--- src/rtl/cpu_txn_source.sv ---
// -----------------------------------------------------------------------------
// cpu_txn_source
//
// Per-CPU transaction generator feeding the multisim client send path. Emits
// NUM_TXN 64-bit transactions {cpu_index, seq} on a valid/ready interface. A
// small first-word-fall-through FIFO decouples generation from downstream
// back-pressure. transactions_done rises once every transaction has been
// accepted and stays high until reset.
//
// Parameters:
//   NUM_TXN     number of transactions to emit (0 .. 2^32-1)
//   FIFO_DEPTH  output FIFO entries, power of two, >= 2
//   GAP_CYCLES  idle cycles inserted after each push (0 .. 255)
//
// Ports:
//   clk                in   rising-edge clock
//   rst                in   asynchronous active-high reset
//   cpu_index    [31:0] in   CPU identifier, sampled at each push
//   data_rdy           in   downstream ready
//   data_vld           out  transaction valid (FIFO not empty)
//   data         [63:0] out  head-of-FIFO payload, zero while empty
//   transactions_done  out  sticky: all NUM_TXN transactions accepted
//   fifo_level         out  FIFO occupancy (debug)
// -----------------------------------------------------------------------------
module cpu_txn_source #(
   parameter logic [31:0] NUM_TXN    = 32'd16,
   parameter int          FIFO_DEPTH = 4,
   parameter int          GAP_CYCLES = 0
) (
   input  logic                          clk,
   input  logic                          rst,
   input  logic [31:0]                   cpu_index,
   input  logic                          data_rdy,
   output logic                          data_vld,
   output logic [63:0]                   data,
   output logic                          transactions_done,
   output logic [$clog2(FIFO_DEPTH):0]   fifo_level
);

   localparam int              PW       = $clog2(FIFO_DEPTH);
   localparam int              LW       = PW + 1;
   localparam logic [LW-1:0]   FULL_LVL = LW'(FIFO_DEPTH);
   localparam logic [7:0]      GAP_LEN  = GAP_CYCLES[7:0];

   typedef enum logic [1:0] {
      GEN   = 2'd0,
      GAP   = 2'd1,
      DRAIN = 2'd2,
      DONE  = 2'd3
   } state_t;

   state_t          state;
   state_t          state_nxt;

   logic [31:0]     seq;
   logic [31:0]     acc;
   logic [7:0]      gap_cnt;
   logic            done;

   logic [63:0]     mem [FIFO_DEPTH];
   logic [PW-1:0]   wr_ptr;
   logic [PW-1:0]   rd_ptr;
   logic [LW-1:0]   level;

   logic            full;
   logic            pop;
   logic            push;
   logic            gap_load;
   logic            last_push;
   logic            done_set;

   // Push is refused whenever the FIFO is full, even if a pop frees a slot on
   // the same edge: there is no bypass path from push to pop.
   assign full      = (level == FULL_LVL);
   assign pop       = (level != '0) && data_rdy;

   // 33-bit compare so seq+1 cannot alias when NUM_TXN is near 2^32-1.
   assign last_push = (({1'b0, seq} + 33'd1) == {1'b0, NUM_TXN});

   // Completion needs every transaction both generated and accepted with the
   // FIFO empty; for NUM_TXN == 0 this holds straight out of reset.
   assign done_set  = (seq == NUM_TXN) && (acc == NUM_TXN) && (level == '0);

   // ---------------------------------------------------------------------------
   // Generator FSM: state register
   // ---------------------------------------------------------------------------
   always_ff @(posedge clk or posedge rst) begin
      if (rst) begin
         state <= GEN;
      end else begin
         state <= state_nxt;
      end
   end

   // ---------------------------------------------------------------------------
   // Generator FSM: next-state logic
   // ---------------------------------------------------------------------------
   always_comb begin
      state_nxt = state;
      case (state)
         GEN: begin
            if (NUM_TXN == 32'd0) begin
               state_nxt = DRAIN;
            end else if (!full) begin
               if (last_push) begin
                  state_nxt = DRAIN;
               end else if (GAP_LEN != 8'd0) begin
                  state_nxt = GAP;
               end
            end
         end
         GAP: begin
            // The counter is loaded with GAP_LEN, so leaving on the cycle it
            // reads 1 gives exactly GAP_LEN idle cycles before the next push.
            if (gap_cnt <= 8'd1) begin
               state_nxt = GEN;
            end
         end
         DRAIN: begin
            if (acc == NUM_TXN) begin
               state_nxt = DONE;
            end
         end
         DONE: begin
            state_nxt = DONE;
         end
         default: begin
            state_nxt = GEN;
         end
      endcase
   end

   // ---------------------------------------------------------------------------
   // Generator FSM: output logic
   // ---------------------------------------------------------------------------
   always_comb begin
      push     = 1'b0;
      gap_load = 1'b0;
      if ((state == GEN) && !full && (NUM_TXN != 32'd0)) begin
         push     = 1'b1;
         gap_load = !last_push && (GAP_LEN != 8'd0);
      end
   end

   // ---------------------------------------------------------------------------
   // Counters and completion flag
   // ---------------------------------------------------------------------------
   always_ff @(posedge clk or posedge rst) begin
      if (rst) begin
         seq     <= '0;
         acc     <= '0;
         gap_cnt <= '0;
         done    <= 1'b0;
      end else begin
         if (push) begin
            seq <= seq + 32'd1;
         end
         if (pop) begin
            acc <= acc + 32'd1;
         end
         if (gap_load) begin
            gap_cnt <= GAP_LEN;
         end else if ((state == GAP) && (gap_cnt != 8'd0)) begin
            gap_cnt <= gap_cnt - 8'd1;
         end
         if (done_set) begin
            done <= 1'b1;
         end
      end
   end

   // ---------------------------------------------------------------------------
   // FIFO control: pointers wrap naturally at the power-of-two depth
   // ---------------------------------------------------------------------------
   always_ff @(posedge clk or posedge rst) begin
      if (rst) begin
         wr_ptr <= '0;
         rd_ptr <= '0;
         level  <= '0;
      end else begin
         if (push) begin
            wr_ptr <= wr_ptr + PW'(1);
         end
         if (pop) begin
            rd_ptr <= rd_ptr + PW'(1);
         end
         case ({push, pop})
            2'b10:   level <= level + LW'(1);
            2'b01:   level <= level - LW'(1);
            default: level <= level;
         endcase
      end
   end

   // ---------------------------------------------------------------------------
   // FIFO storage: payload is not reset; empty slots are masked at the output
   // ---------------------------------------------------------------------------
   always_ff @(posedge clk) begin
      if (push) begin
         mem[wr_ptr] <= {cpu_index, seq};
      end
   end

   assign data_vld          = (level != '0);
   assign data              = data_vld ? mem[rd_ptr] : 64'd0;
   assign transactions_done = done;
   assign fifo_level        = level;

endmodule

--- config.mk ---
export PLATFORM = ihp-sg13g2
export DESIGN_NAME = cpu_txn_source
export DESIGN_NICKNAME = d
export VERILOG_FILES = /design/src/rtl/cpu_txn_source.sv
export SDC_FILE = /design/constraint.sdc
export NUM_CORES = 1
export LEC_CHECK = 0
export BUFFER_PORTS_ARGS = -buffer_cell sg13g2_buf_2
export CORE_MARGIN = 18
export CORE_UTILIZATION = 27
export DETAILED_ROUTE_END_ITERATION = 16
export PLACE_DENSITY_LB_ADDON = 0.3
export SETUP_SLACK_MARGIN = 0.15
export SKIP_LAST_GASP = 1
export SYNTH_ARGS = -nofsm -noshare
export SYNTH_HDL_FRONTEND = slang
export SYNTH_SLANG_ARGS = --single-unit
--- constraint.sdc ---
create_clock -name clk -period 2.6 [get_ports clk]
set_input_delay 0.65 -clock clk [delete_from_list [all_inputs] [get_ports clk]]
set_output_delay 0.65 -clock clk [all_outputs]
set_load 0.02 [all_outputs]
# == Yosys cells after proc, flatten, opt, wreduce, memory -nomap -nowiden ==
# Memory sizes are Yosys's and may differ from the RTL's.
# Index checks and enable logic that the tools add are counted.
# totals
register_bits,82
ram_bits,256
out_inout_bits,69
n_memories,1
# op_classes
n_addsub,8
magnitude_cmp,1
eq_ne,13
mux,10
n_reduce_logical,12
# mem_list
memory,depth,word_bits,rd,rd_clocked_by_memory_dff,wr,line,source
mem,4,64,1,0,1,60,logic [63:0] mem [FIFO_DEPTH];
# ops
cell,n
32-bit by 1-bit adder with 32-bit output (second input constant),2
32-bit by 5-bit == test with 1-bit output (second input constant),2
64-bit two-way mux,1
32-bit by 1-bit adder with 33-bit output (second input constant),1
33-bit by 5-bit == test with 1-bit output (second input constant),1
8-bit by 1-bit <= comparator with 1-bit output (second input constant),1
2-bit two-way mux,4
2-bit inequality test (second input constant),4
2-bit one-hot mux with 4 select lines,1
8-bit nonzero test,1
8-bit by 1-bit subtractor with 8-bit output (second input constant),1
2-bit == test (second input constant),3
3-bit one-hot mux with 2 select lines,1
1-bit logical AND,5
2-bit by 1-bit adder with 2-bit output (second input constant),2
2-bit by 1-bit == test with 1-bit output (second input constant),2
4-bit AND reduction,1
3-bit by 1-bit adder with 3-bit output (second input constant),1
3-bit == test (second input constant),1
3-bit logical NOT,1
1-bit two-way mux,3
3-bit nonzero test,1
3-bit by 1-bit subtractor with 3-bit output (second input constant),1
2-bit logical NOT,1
other kinds (2),2

# == Logic depth before layout (Yosys ltp) ==
# Gate-level depths: netlist of the first run.
# depth
ltp_word,6
mapped_depth,8
mapped_depth_nobuf,6

# == Least setup slack after synthesis of the first run ==
# OpenSTA, ideal clock, no wires.
# synth_timing
path_type,input -> register
from,in data_rdy
to,reg acc[27]
setup_ns,0.122
arrival_ns,1.606
required_time_ns,2.478
path_slack_ns,0.872
path_stages,7
cell_sequence,buf_8 nand3_1 nor4_2 and4_1 buf_8 nand4_1 xnor2_1
# synth_between
elab_chain_cells,1
# synth_rtl
item,line,source
start: declaration,33,"input logic data_rdy,"
1-bit logical AND,75,assign pop = (level != '0) && data_rdy;
end signal: assignment,159,acc <= acc + 32'd1;
end: declaration,56,logic [31:0] acc;
# Every way passes these cells.
# A chain may end at the register's enable or synchronous reset.

# == Worst setup path after layout of the first run ==
# layout_timing
from,reg rd_ptr[0]
to,out data[10]
# layout_between
elab_chain_cells,2
# layout_rtl
item,line,source
start: declaration,62,logic [PW-1:0] rd_ptr;
start signal: assignment,185,rd_ptr <= rd_ptr + PW'(1);
memory read 4 x 64 bit,-,
64-bit two-way mux,205,assign data = data_vld ? mem[rd_ptr] : 64'd0;
end: declaration,35,"output logic [63:0] data,"
# Every way passes these cells.

==> qor.csv, run 1 <==
metric,value,unit
largest net degree at the start of global routing,9,
GRT Resource Usage Total,5.05,%
sequential power share,48.2,%
min cycle time layout,2.19,ns
Worst path slowest cell,dfrbpq_1,
Crit Path Max Fanout,7,
synthesized flop and latch total,338,
die width,357,um
max-cap violation count,0,
Synth cell types,29,
detailed placer's ending HPWL,36700,um
gpl congestion,0.463,
Logic pwr share,27.2,%
critical path type,flip-flop to output port,
most numerous cell in the Yosys netlist,dfrbpq_1,
Critical Path Sink Type,output port,
total CTS buffers,52,
Core ar.,102000,sq um
Internal,15.3,mW
most common flop cell mapped by yosys,dfrbpq_1,
Residual DRC,0,
Synth area leader,dfrbpq_1,
total wire length,48900,um
site row count,84,
vias in the first global route,10100,
Leak,4500,nW
status,completed,
clock power share,24.6,%
initial antenna violation count,0,
mean post-synth cell area,25.5,sq um
NetSw,4.46,mW
Synth Instances,1090,
max-fanout violation count,0,
register area share after synthesis,59.5,%
worst relative slew slack,82.6,%
CTS tree,built,
Tap Count,0,
routed vias,8912,
Initial Util,27.3,%
Worst Skew,0.00931,ns
"Critical Path, Cell by Cell","buf_1, buf_1, mux4_1, and2_1, buf_2",
area delta synth->final,19.7,%
clk sinks,338,
Max Clock Freq,456,MHz
crit path DAT,1.54,ns
Startpoint Class,flip-flop,
worst stage delay on the critical path,0.30,ns
ant diodes,0,
cell family with most CP delay,buffers and inverters,
Ys Warns,1,
cts hold-fix bufs,0,
grt ovf,0,
Worst Path Buf+Inv,3,
root buffer cell,buf_16,
Worst Path Required,1.95,ns
Vias/cell,5.84,
most frequent CP cell,buf_1,
Die H,357,um
input/output buffers,103,
Final period util,84.4,%
Peak VDD IR,6.13,mV
clock transition at the registers of the reported paths,0.02,ns
final hold vios,0,
Placed Cells incl. Taps,1466,
Least-Margin Pin Slew,0.436,ns
first-pass GRT wire length,74800,um
PwrDens,593,nW/um^2
share of cells above drive strength 1,11.9,%
Iter 0 DRT Violations,224,
Slew Limit Fails,0,
clock insertion delay at the later pin of the skew report,0.28,ns
H-tree levels,3,
num ports,104,
fin cells,1525,
setup TNS,0,ns
Commonest cells post-synth,"dfrbpq_1, mux2_1, and2_1",
RSZ-0062 raised after global routing,no,
worst hold-check path type,flip-flop to flip-flop,
post-synthesis cell area,27800,sq um
Nets,1555,
Area contributors post-synth,"dfrbpq_1, mux2_1, mux4_1",
1st-pass router iterations,4,
Antenna Violating Nets Remaining,0,
switching part of the total power,22.5,%
Avg WL per Cell,32.1,um
setup bufs post-CTS,0,
die footprint,128000,sq um
CTS max path bufs,3,
Final setup violation count,0,
Yosys top cell area share,59.5,%
## cell type report
type | instances | area (sq um)
flip-flops and latches | 338 | 16600
clock inverters | 1 | 5.44
clock buffers | 58 | 2630
tie cells | 256 | 1860
multi-input cells | 642 | 10400
fillers | 6379 | 68500
inverters | 14 | 78.0
repair buffers | 216 | 1830
## flip-flops by register name, indices dropped and copies added (netlist names)
register           count
rd_ptr                 2
mem                  256
state                  2
gap_cnt                8
transactions_done      1
fifo_level             3
seq                   32
wr_ptr                 2
acc                   32
## logic make-up after synthesis
| kind of cell | share of synthesized area (%) |
|---|---|
| compound gates | 0.776 |
| buf+inv | 3.33 |
| other cells | 0.0261 |
| xor+xnor | 4.01 |
| flops | 59.5 |
| mux | 24.7 |
| simple gates | 7.71 |
## path summary, 6_finish.rpt
kind / start / to / slack [ns] / cells past startpoint
max: rd_ptr[0]$_DFFE_PP0P_ / data[10] / 0.41 / 5
max in group asynchronous: rst / seq[4]$_DFFE_PP0P_ / 1.27 / 4
max reg2reg: fifo_level[0]$_DFFE_PP0P_ / mem[1][47]$_DFFE_PP_ / 0.72 / 7
min in group asynchronous: rst / fifo_level[0]$_DFFE_PP0P_ / 0.75 / 2
min reg2reg: gap_cnt[7]$_DFFE_PP0P_ / gap_cnt[7]$_DFFE_PP0P_ / 0.27 / 2
min: gap_cnt[7]$_DFFE_PP0P_ / gap_cnt[7]$_DFFE_PP0P_ / 0.27 / 2
## layout by cell type (no fill, tap or decap), drive strengths merged, types with 19 or more instances in the layout
master / n
dfrbpq: 338
buf: 274
tiehi: 256
mux2: 244
and2: 70
mux4: 64
xnor2: 57
nand2: 40
nor2: 25
nand3: 24
nand4: 21
xor2: 20
nor3: 19
## layer usage
metal   routed length (um)  vias to the layer above  global-route usage (%)  share of wire, %
Metal2               24200                     4082                    11.1                50
Metal4                  95                        0                       0              0.19
Metal1                   -                     4812                       -                 -
Metal5                   0                        -                       0                 0
Metal3               24600                       18                    9.22                50
## what timing repair did
item,4_1_cts,5_1_grt
endpoints found under the setup margin,2,19
resized for setup,1,1
endpoints found under the hold margin,0,0
## power by group through the flow
| stage | clock (mW) | combinational [mW] | sequential, mW |
|---|---|---|---|
| 4_1_cts | 4.94 | 5.53 | 9.55 |
| 6_report | 4.86 | 5.37 | 9.53 |
| 3_3_place_gp | 0 | 5.47 | 9.58 |
| 5_1_grt | 5.14 | 5.85 | 9.66 |
| 3_5_place_dp | 0 | 5.49 | 9.60 |
| 2_1_floorplan | 0 | 4.14 | 9.34 |
## metrics by stage
step	util, %	setup slack (ns)	total power, mW	hold slack, ns	area, sq um
3_3_place_gp	30.1	0.533	15.1	0.259	30700
6_report	32.7	0.405	19.8	0.274	33300
3_5_place_dp	30.1	0.496	15.1	0.262	30700
5_1_grt	32.7	0.256	20.6	0.287	33300
4_1_cts	32.7	0.225	20.0	0.271	33300
2_1_floorplan	-	0.321	13.5	0.248	29700
## tightest hold or removal path: stages (launching register included)
cell and delay (ns):
dfrbpq_1 0.17, inv_1 0.04, a21oi_1 0.03
Note: power is estimated with default switching activity, not from simulation.
==> inputs of run 2 (changes only) <==
Clock period 2.6 ns to 1.9 ns, I/O delays scaled along.
==> qor.csv, run 2 (synthesis results as in run 1) <==
metric,value,unit,change
Hold Slack,0.274,ns,about the same
max-fanout violation count,0,,unchanged
max-cap violation count,0,,unchanged
detailed placer's ending HPWL,37000,um,"was 36,700 um"
vias in the first global route,10200,,"was 10,100"
Leak,4480,nW,was 4500 nW
worst hold-check path type,flip-flop to flip-flop,,unchanged
Slew Limit Fails,0,,unchanged
Largest regs,"mem x256, acc x32, seq x32",,unchanged
GRT Resource Usage Total,5.09,%,was 5.05%
Least-Margin Pin Slew,0.387,ns,was 0.436 ns
Peak VDD IR,21.9,mV,was 6.13 mV
worst relative slew slack,84.6,%,was 82.6%
ant diodes,0,,unchanged
Die H,357,um,unchanged
min cycle time layout,1.67,ns,
Worst Path Required,1.42,ns,was 1.95 ns
largest net degree at the start of global routing,9,,unchanged
input/output buffers,103,,unchanged
die width,357,um,unchanged
clock insertion delay at the later pin of the skew report,0.28,ns,about the same
gpl congestion,0.462,,was 0.463
area delta synth->final,21.5,%,was 19.7%
first-pass GRT wire length,75300,um,"was 74,800 um"
total wire length,49400,um,"was 48,900 um"
Nets,1566,,"was 1,555"
Critical Path Sink Type,output port,,unchanged
total CTS buffers,52,,unchanged
Iter 0 DRT Violations,285,,was 224
grt ovf,0,,unchanged
CTS tree,built,,unchanged
num ports,104,,unchanged
Crit Path Max Fanout,6,,was 7
root buffer cell,buf_16,,unchanged
status,completed,,unchanged
Residual DRC,0,,unchanged
Final setup violation count,0,,unchanged
Vias/cell,5.83,,was 5.84
1st-pass router iterations,4,,unchanged
crit path DAT,1.19,ns,was 1.54 ns
Worst Skew,0.00754,ns,was 0.00931 ns
utilization after layout,33.2,%,was 32.7%
initial antenna violation count,0,,unchanged
Max Clock Freq,600,MHz,
Tap Count,0,,unchanged
site row count,84,,unchanged
CTS max path bufs,3,,unchanged
die footprint,128000,sq um,unchanged
Initial Util,27.3,%,unchanged
most frequent cells in the layout,"dfrbpq_1, tiehi, mux2_1",,unchanged
Startpoint Class,flip-flop,,unchanged
routed vias,8952,,"was 8,912"
Antenna Violating Nets Remaining,0,,unchanged
Largest Register,mem,,unchanged
final hold vios,0,,unchanged
Core ar.,102000,sq um,unchanged
PwrDens,813,nW/um^2,was 593 nW/um^2
Avg WL per Cell,32.2,um,was 32.1 um
max reg flops,256,,unchanged
RSZ-0062 raised after global routing,yes,,was no
clock transition at the registers of the reported paths,0.02,ns,about the same
H-tree levels,3,,unchanged
"commonest non-fill, non-tap cell in the layout",dfrbpq_1,,unchanged
critical path type,flip-flop to output port,,unchanged
share of cells above drive strength 1,15.1,%,was 11.9%
Final period util,87.7,%,
clk sinks,338,,unchanged
setup TNS,0,ns,unchanged
==> run 2: cell types whose count changed in the layout (fill, tap and decap cells not counted), sizes merged <==
cell / before / now
inv: 15 / 14
buf: 274 / 285
==> run 2: area by class of cell <==
type / instances / area (sq um)
inverters: 14 / 83.5
fillers: 6336 / 68000
flip-flops and latches: 338 / 16600
repair buffers: 227 / 2340
tie cells: 256 / 1860
clock buffers: 58 / 2630
multi-input cells: 642 / 10400
==> run 2: final timing paths <==
kind                            cells after the start                      start                     end  slack [ns]
worst min-delay path                                2     gap_cnt[7]$_DFFE_PP0P_  gap_cnt[7]$_DFFE_PP0P_        0.27
worst max-delay path                                5      rd_ptr[0]$_DFFE_PP0P_                data[15]        0.23
worst max register to register                      8  fifo_level[0]$_DFFE_PP0P_    mem[3][59]$_DFFE_PP_        0.30
min in group asynchronous                           2                        rst     acc[27]$_DFFE_PP0P_        0.48
max in group asynchronous                           4                        rst     seq[27]$_DFFE_PP0P_        0.93
worst min register to register                      2     gap_cnt[7]$_DFFE_PP0P_  gap_cnt[7]$_DFFE_PP0P_        0.27
==> run 2: metal layers <==
layer | vias up | track usage, % | routed length, um
Metal5 | - | 0 | 0
Metal4 | 0 | 0 | 160
Metal3 | 33 | 9.50 | 25500
Metal2 | 4083 | 10.9 | 23800
Metal1 | 4836 | - | -
==> run 2: report_power, final <==
| part | switching (mW) | internal (mW) | total (mW) |
|---|---|---|---|
| Combinational | 3.24 | 4.63 | 7.87 |
| Sequential | 0.711 | 12.3 | 13.0 |
| Clock | 2.19 | 4.43 | 6.63 |
| Total | 6.15 | 21.3 | 27.5 |
==> run 2: timing repair <==
action,CTS,global route
setup buffers,2,3
gates resized for setup,37,21
pin swaps,1,1
hold buffers,0,0
setup endpoints to repair,65,59
==> run 2: metrics by stage <==
stage	setup WS (ns)	std cells	cell area [sq um]	total power, mW
finish	0.233	1535	33800	27.5
global route	0.111	1535	33800	28.7
CTS	0.123	1532	33600	27.7
detailed placement	0.189	1472	30800	20.8
global placement	0.184	1472	30800	20.7
floorplan	0.347	1345	29700	18.4
==> run 2: worst max-delay path, cell delays in order (launching register included) <==
cell and delay (ns):
dfrbpq_2 0.21, buf_4 0.13, buf_8 0.11, mux4_1 0.26, and2_1 0.10, buf_2 0.10
==> inputs of run 3 (changes only) <==
==> constraint.sdc (replaced) <==
create_clock -name clk -period 1.9 [get_ports clk]
set_input_delay 0.095 -clock clk [delete_from_list [all_inputs] [get_ports clk]]
set_output_delay 0.095 -clock clk [all_outputs]
set_load 0.02 [all_outputs]
==> qor.csv, run 3 (synthesis results as in run 1) <==
metric,value,unit,change
Iter 0 DRT Violations,234,,was 285
num ports,104,,unchanged
Hold Path End,mem[3][50]$_DFFE_PP_,,was gap_cnt[7]$_DFFE_PP0P_
initial antenna violation count,0,,unchanged
Slew Limit Fails,0,,unchanged
Antenna Violating Nets Remaining,0,,unchanged
Reg2Reg Depth,6,,was 8
Nets,1571,,"was 1,566"
grt ovf,0,,unchanged
total wire length,48600,um,"was 49,400 um"
Worst Skew,0.00729,ns,was 0.00754 ns
total CTS buffers,52,,unchanged
Crit Path Max Fanout,8,,was 6
critical path type,flip-flop to output port,,unchanged
Internal,21.0,mW,was 21.3 mW
Core ar.,102000,sq um,unchanged
Critical Path Sink Type,output port,,unchanged
"commonest non-fill, non-tap cell in the layout",dfrbpq_1,,unchanged
Metal4 wire length,83,um,was 160 um
share of cells above drive strength 1,13.2,%,was 15.1%
RSZ-0062 raised after global routing,no,,was yes
setup bufs post-CTS,0,,was 2
Tap Count,0,,unchanged
H-tree levels,3,,unchanged
NetSw,6.03,mW,was 6.15 mW
Residual DRC,0,,unchanged
clk sinks,338,,unchanged
clock insertion delay at the later pin of the skew report,0.28,ns,about the same
CTS max path bufs,3,,unchanged
max-cap violation count,0,,unchanged
Worst Path Required,1.80,ns,was 1.42 ns
switching part of the total power,22.3,%,was 22.4%
setup TNS,0,ns,unchanged
site row count,84,,unchanged
Max Clock Freq,629,MHz,was 600 MHz
Metal2 WL,23400,um,"was 23,800 um"
max-fanout violation count,0,,unchanged
Worst R2R Start,seq[5]$_DFFE_PP0P_,,was fifo_level[0]$_DFFE_PP0P_
most frequent cells in the layout,"dfrbpq_1, tiehi, mux2_1",,unchanged
clock power share,24.4,%,was 24.1%
min cycle time layout,1.59,ns,was 1.67 ns
Final setup violation count,0,,unchanged
Top Layer Used,Metal4,,unchanged
1st-pass router iterations,4,,unchanged
sequential power share,48.1,%,was 47.2%
Placed Cells incl. Taps,1464,,"was 1,472"
Startpoint Class,flip-flop,,unchanged
flop-to-flop setup slack,0.32,ns,was 0.30 ns
routed vias,8910,,"was 8,952"
worst hold-check path type,input port to flip-flop,,was flip-flop to flip-flop
PwrDens,804,nW/um^2,was 813 nW/um^2
Leak,4480,nW,about the same
detailed placer's ending HPWL,36200,um,"was 37,000 um"
Vias/cell,5.79,,was 5.83
area delta synth->final,21.0,%,was 21.5%
Peak VDD IR,13.2,mV,was 21.9 mV
Die H,357,um,unchanged
vias in the first global route,10100,,"was 10,200"
DR WL Metal3,25100,um,"was 25,500 um"
worst r2r dst,seq[31]$_DFFE_PP0P_,,was mem[3][59]$_DFFE_PP_
final hold vios,0,,unchanged
status,completed,,unchanged
Least-Margin Pin Slew,0.319,ns,was 0.387 ns
gpl congestion,0.463,,was 0.462
Initial Util,27.3,%,unchanged
ant diodes,0,,unchanged
HP Start,cpu_index[18],,was gap_cnt[7]$_DFFE_PP0P_
Largest Register,mem,,unchanged
WHS Path Cells,2,,unchanged
CTS tree,built,,unchanged
largest net degree at the start of global routing,9,,unchanged
Logic pwr share,27.5,%,was 28.6%
Final period util,83.7,%,was 87.7%
crit path DAT,1.50,ns,was 1.19 ns
fin cells,1540,,"was 1,535"
die width,357,um,unchanged
root buffer cell,buf_16,,unchanged
# fillers,6377,,"was 6,336"
Avg WL per Cell,31.5,um,was 32.2 um
input/output buffers,103,,unchanged
Largest regs,"mem x256, acc x32, seq x32",,unchanged
GRT Resource Usage Total,4.98,%,was 5.09%
clock transition at the registers of the reported paths,0.03,ns,was 0.02 ns
worst relative slew slack,87.3,%,was 84.6%
die footprint,128000,sq um,unchanged
first-pass GRT wire length,73900,um,"was 75,300 um"
max reg flops,256,,unchanged
## run 3: final cells by class
type | count | area, sq um | area share [%]
Tie cell | 256 | 1860 | 5.52
Clock buffer | 58 | 2630 | 7.81
Timing Repair Buffer | 232 | 2200 | 6.52
Inverter | 14 | 81.6 | 0.242
Sequential cell | 338 | 16600 | 49.2
Multi-Input combinational cell | 642 | 10400 | 30.8
## run 3: power by group through the flow
| stage | logic [mW] | registers (mW) | clock network [mW] |
|---|---|---|---|
| CTS | 7.64 | 13.1 | 6.70 |
| global placement | 7.54 | 13.1 | 0 |
| global route | 8.07 | 13.2 | 6.97 |
| detailed placement | 7.57 | 13.1 | 0 |
| floorplan | 5.66 | 12.8 | 0 |
| finish | 7.44 | 13.0 | 6.60 |
## run 3: how the worst max path moves through the flow
| stage | start | end | slack, ns | cells after the start |
|---|---|---|---|---|
| 2_1_floorplan | rst | acc[0]$_DFFE_PP0P_ | 0.18 | 1 |
| 3_3_place_gp | fifo_level[0]$_DFFE_PP0P_ | data[12] | 0.22 | 6 |
| 3_5_place_dp | fifo_level[0]$_DFFE_PP0P_ | data[12] | 0.22 | 6 |
| 4_1_cts | rd_ptr[0]$_DFFE_PP0P_ | data[12] | 0.20 | 5 |
| 5_1_grt | fifo_level[0]$_DFFE_PP0P_ | mem[3][18]$_DFFE_PP_ | 0.16 | 6 |
| 6_report | rd_ptr[0]$_DFFE_PP0P_ | data[38] | 0.31 | 6 |
## run 3: what timing repair did
item,in CTS,in global routing
endpoints found under the setup margin,62,50
resized for setup,2,3
hold buffers,18,0
endpoints found under the hold margin,46,0
## run 3: metrics by stage
stage                     cell area (sq um)  worst slack [ns]  total power [mW]  util (%)  hold WS (ns)
final                                 33700             0.309              27.1      33.1        0.0435
after global routing                  33700             0.164              28.2      33.1       0.00240
after CTS                             33700             0.201              27.4      33.1      0.000179
after detailed placement              30700             0.215              20.7      30.2         0.264
after global placement                30700             0.217              20.6      30.2         0.259
after floorplan                       29700             0.176              18.4         -         0.224
## run 3: metal layers
layer | GRT usage, % | vias to the layer above
Metal1 | - | 4837
Metal2 | 10.6 | 4037
Metal3 | 9.37 | 36
Metal4 | 0 | 0
Metal5 | 0 | -
## run 3: critical path, stage by stage, from the launching register on
cell and delay (ns):
dfrbpq_1 0.20, buf_8 0.11, buf_4 0.17, buf_2 0.25
mux4_1 0.30, and2_1 0.09, buf_2 0.09
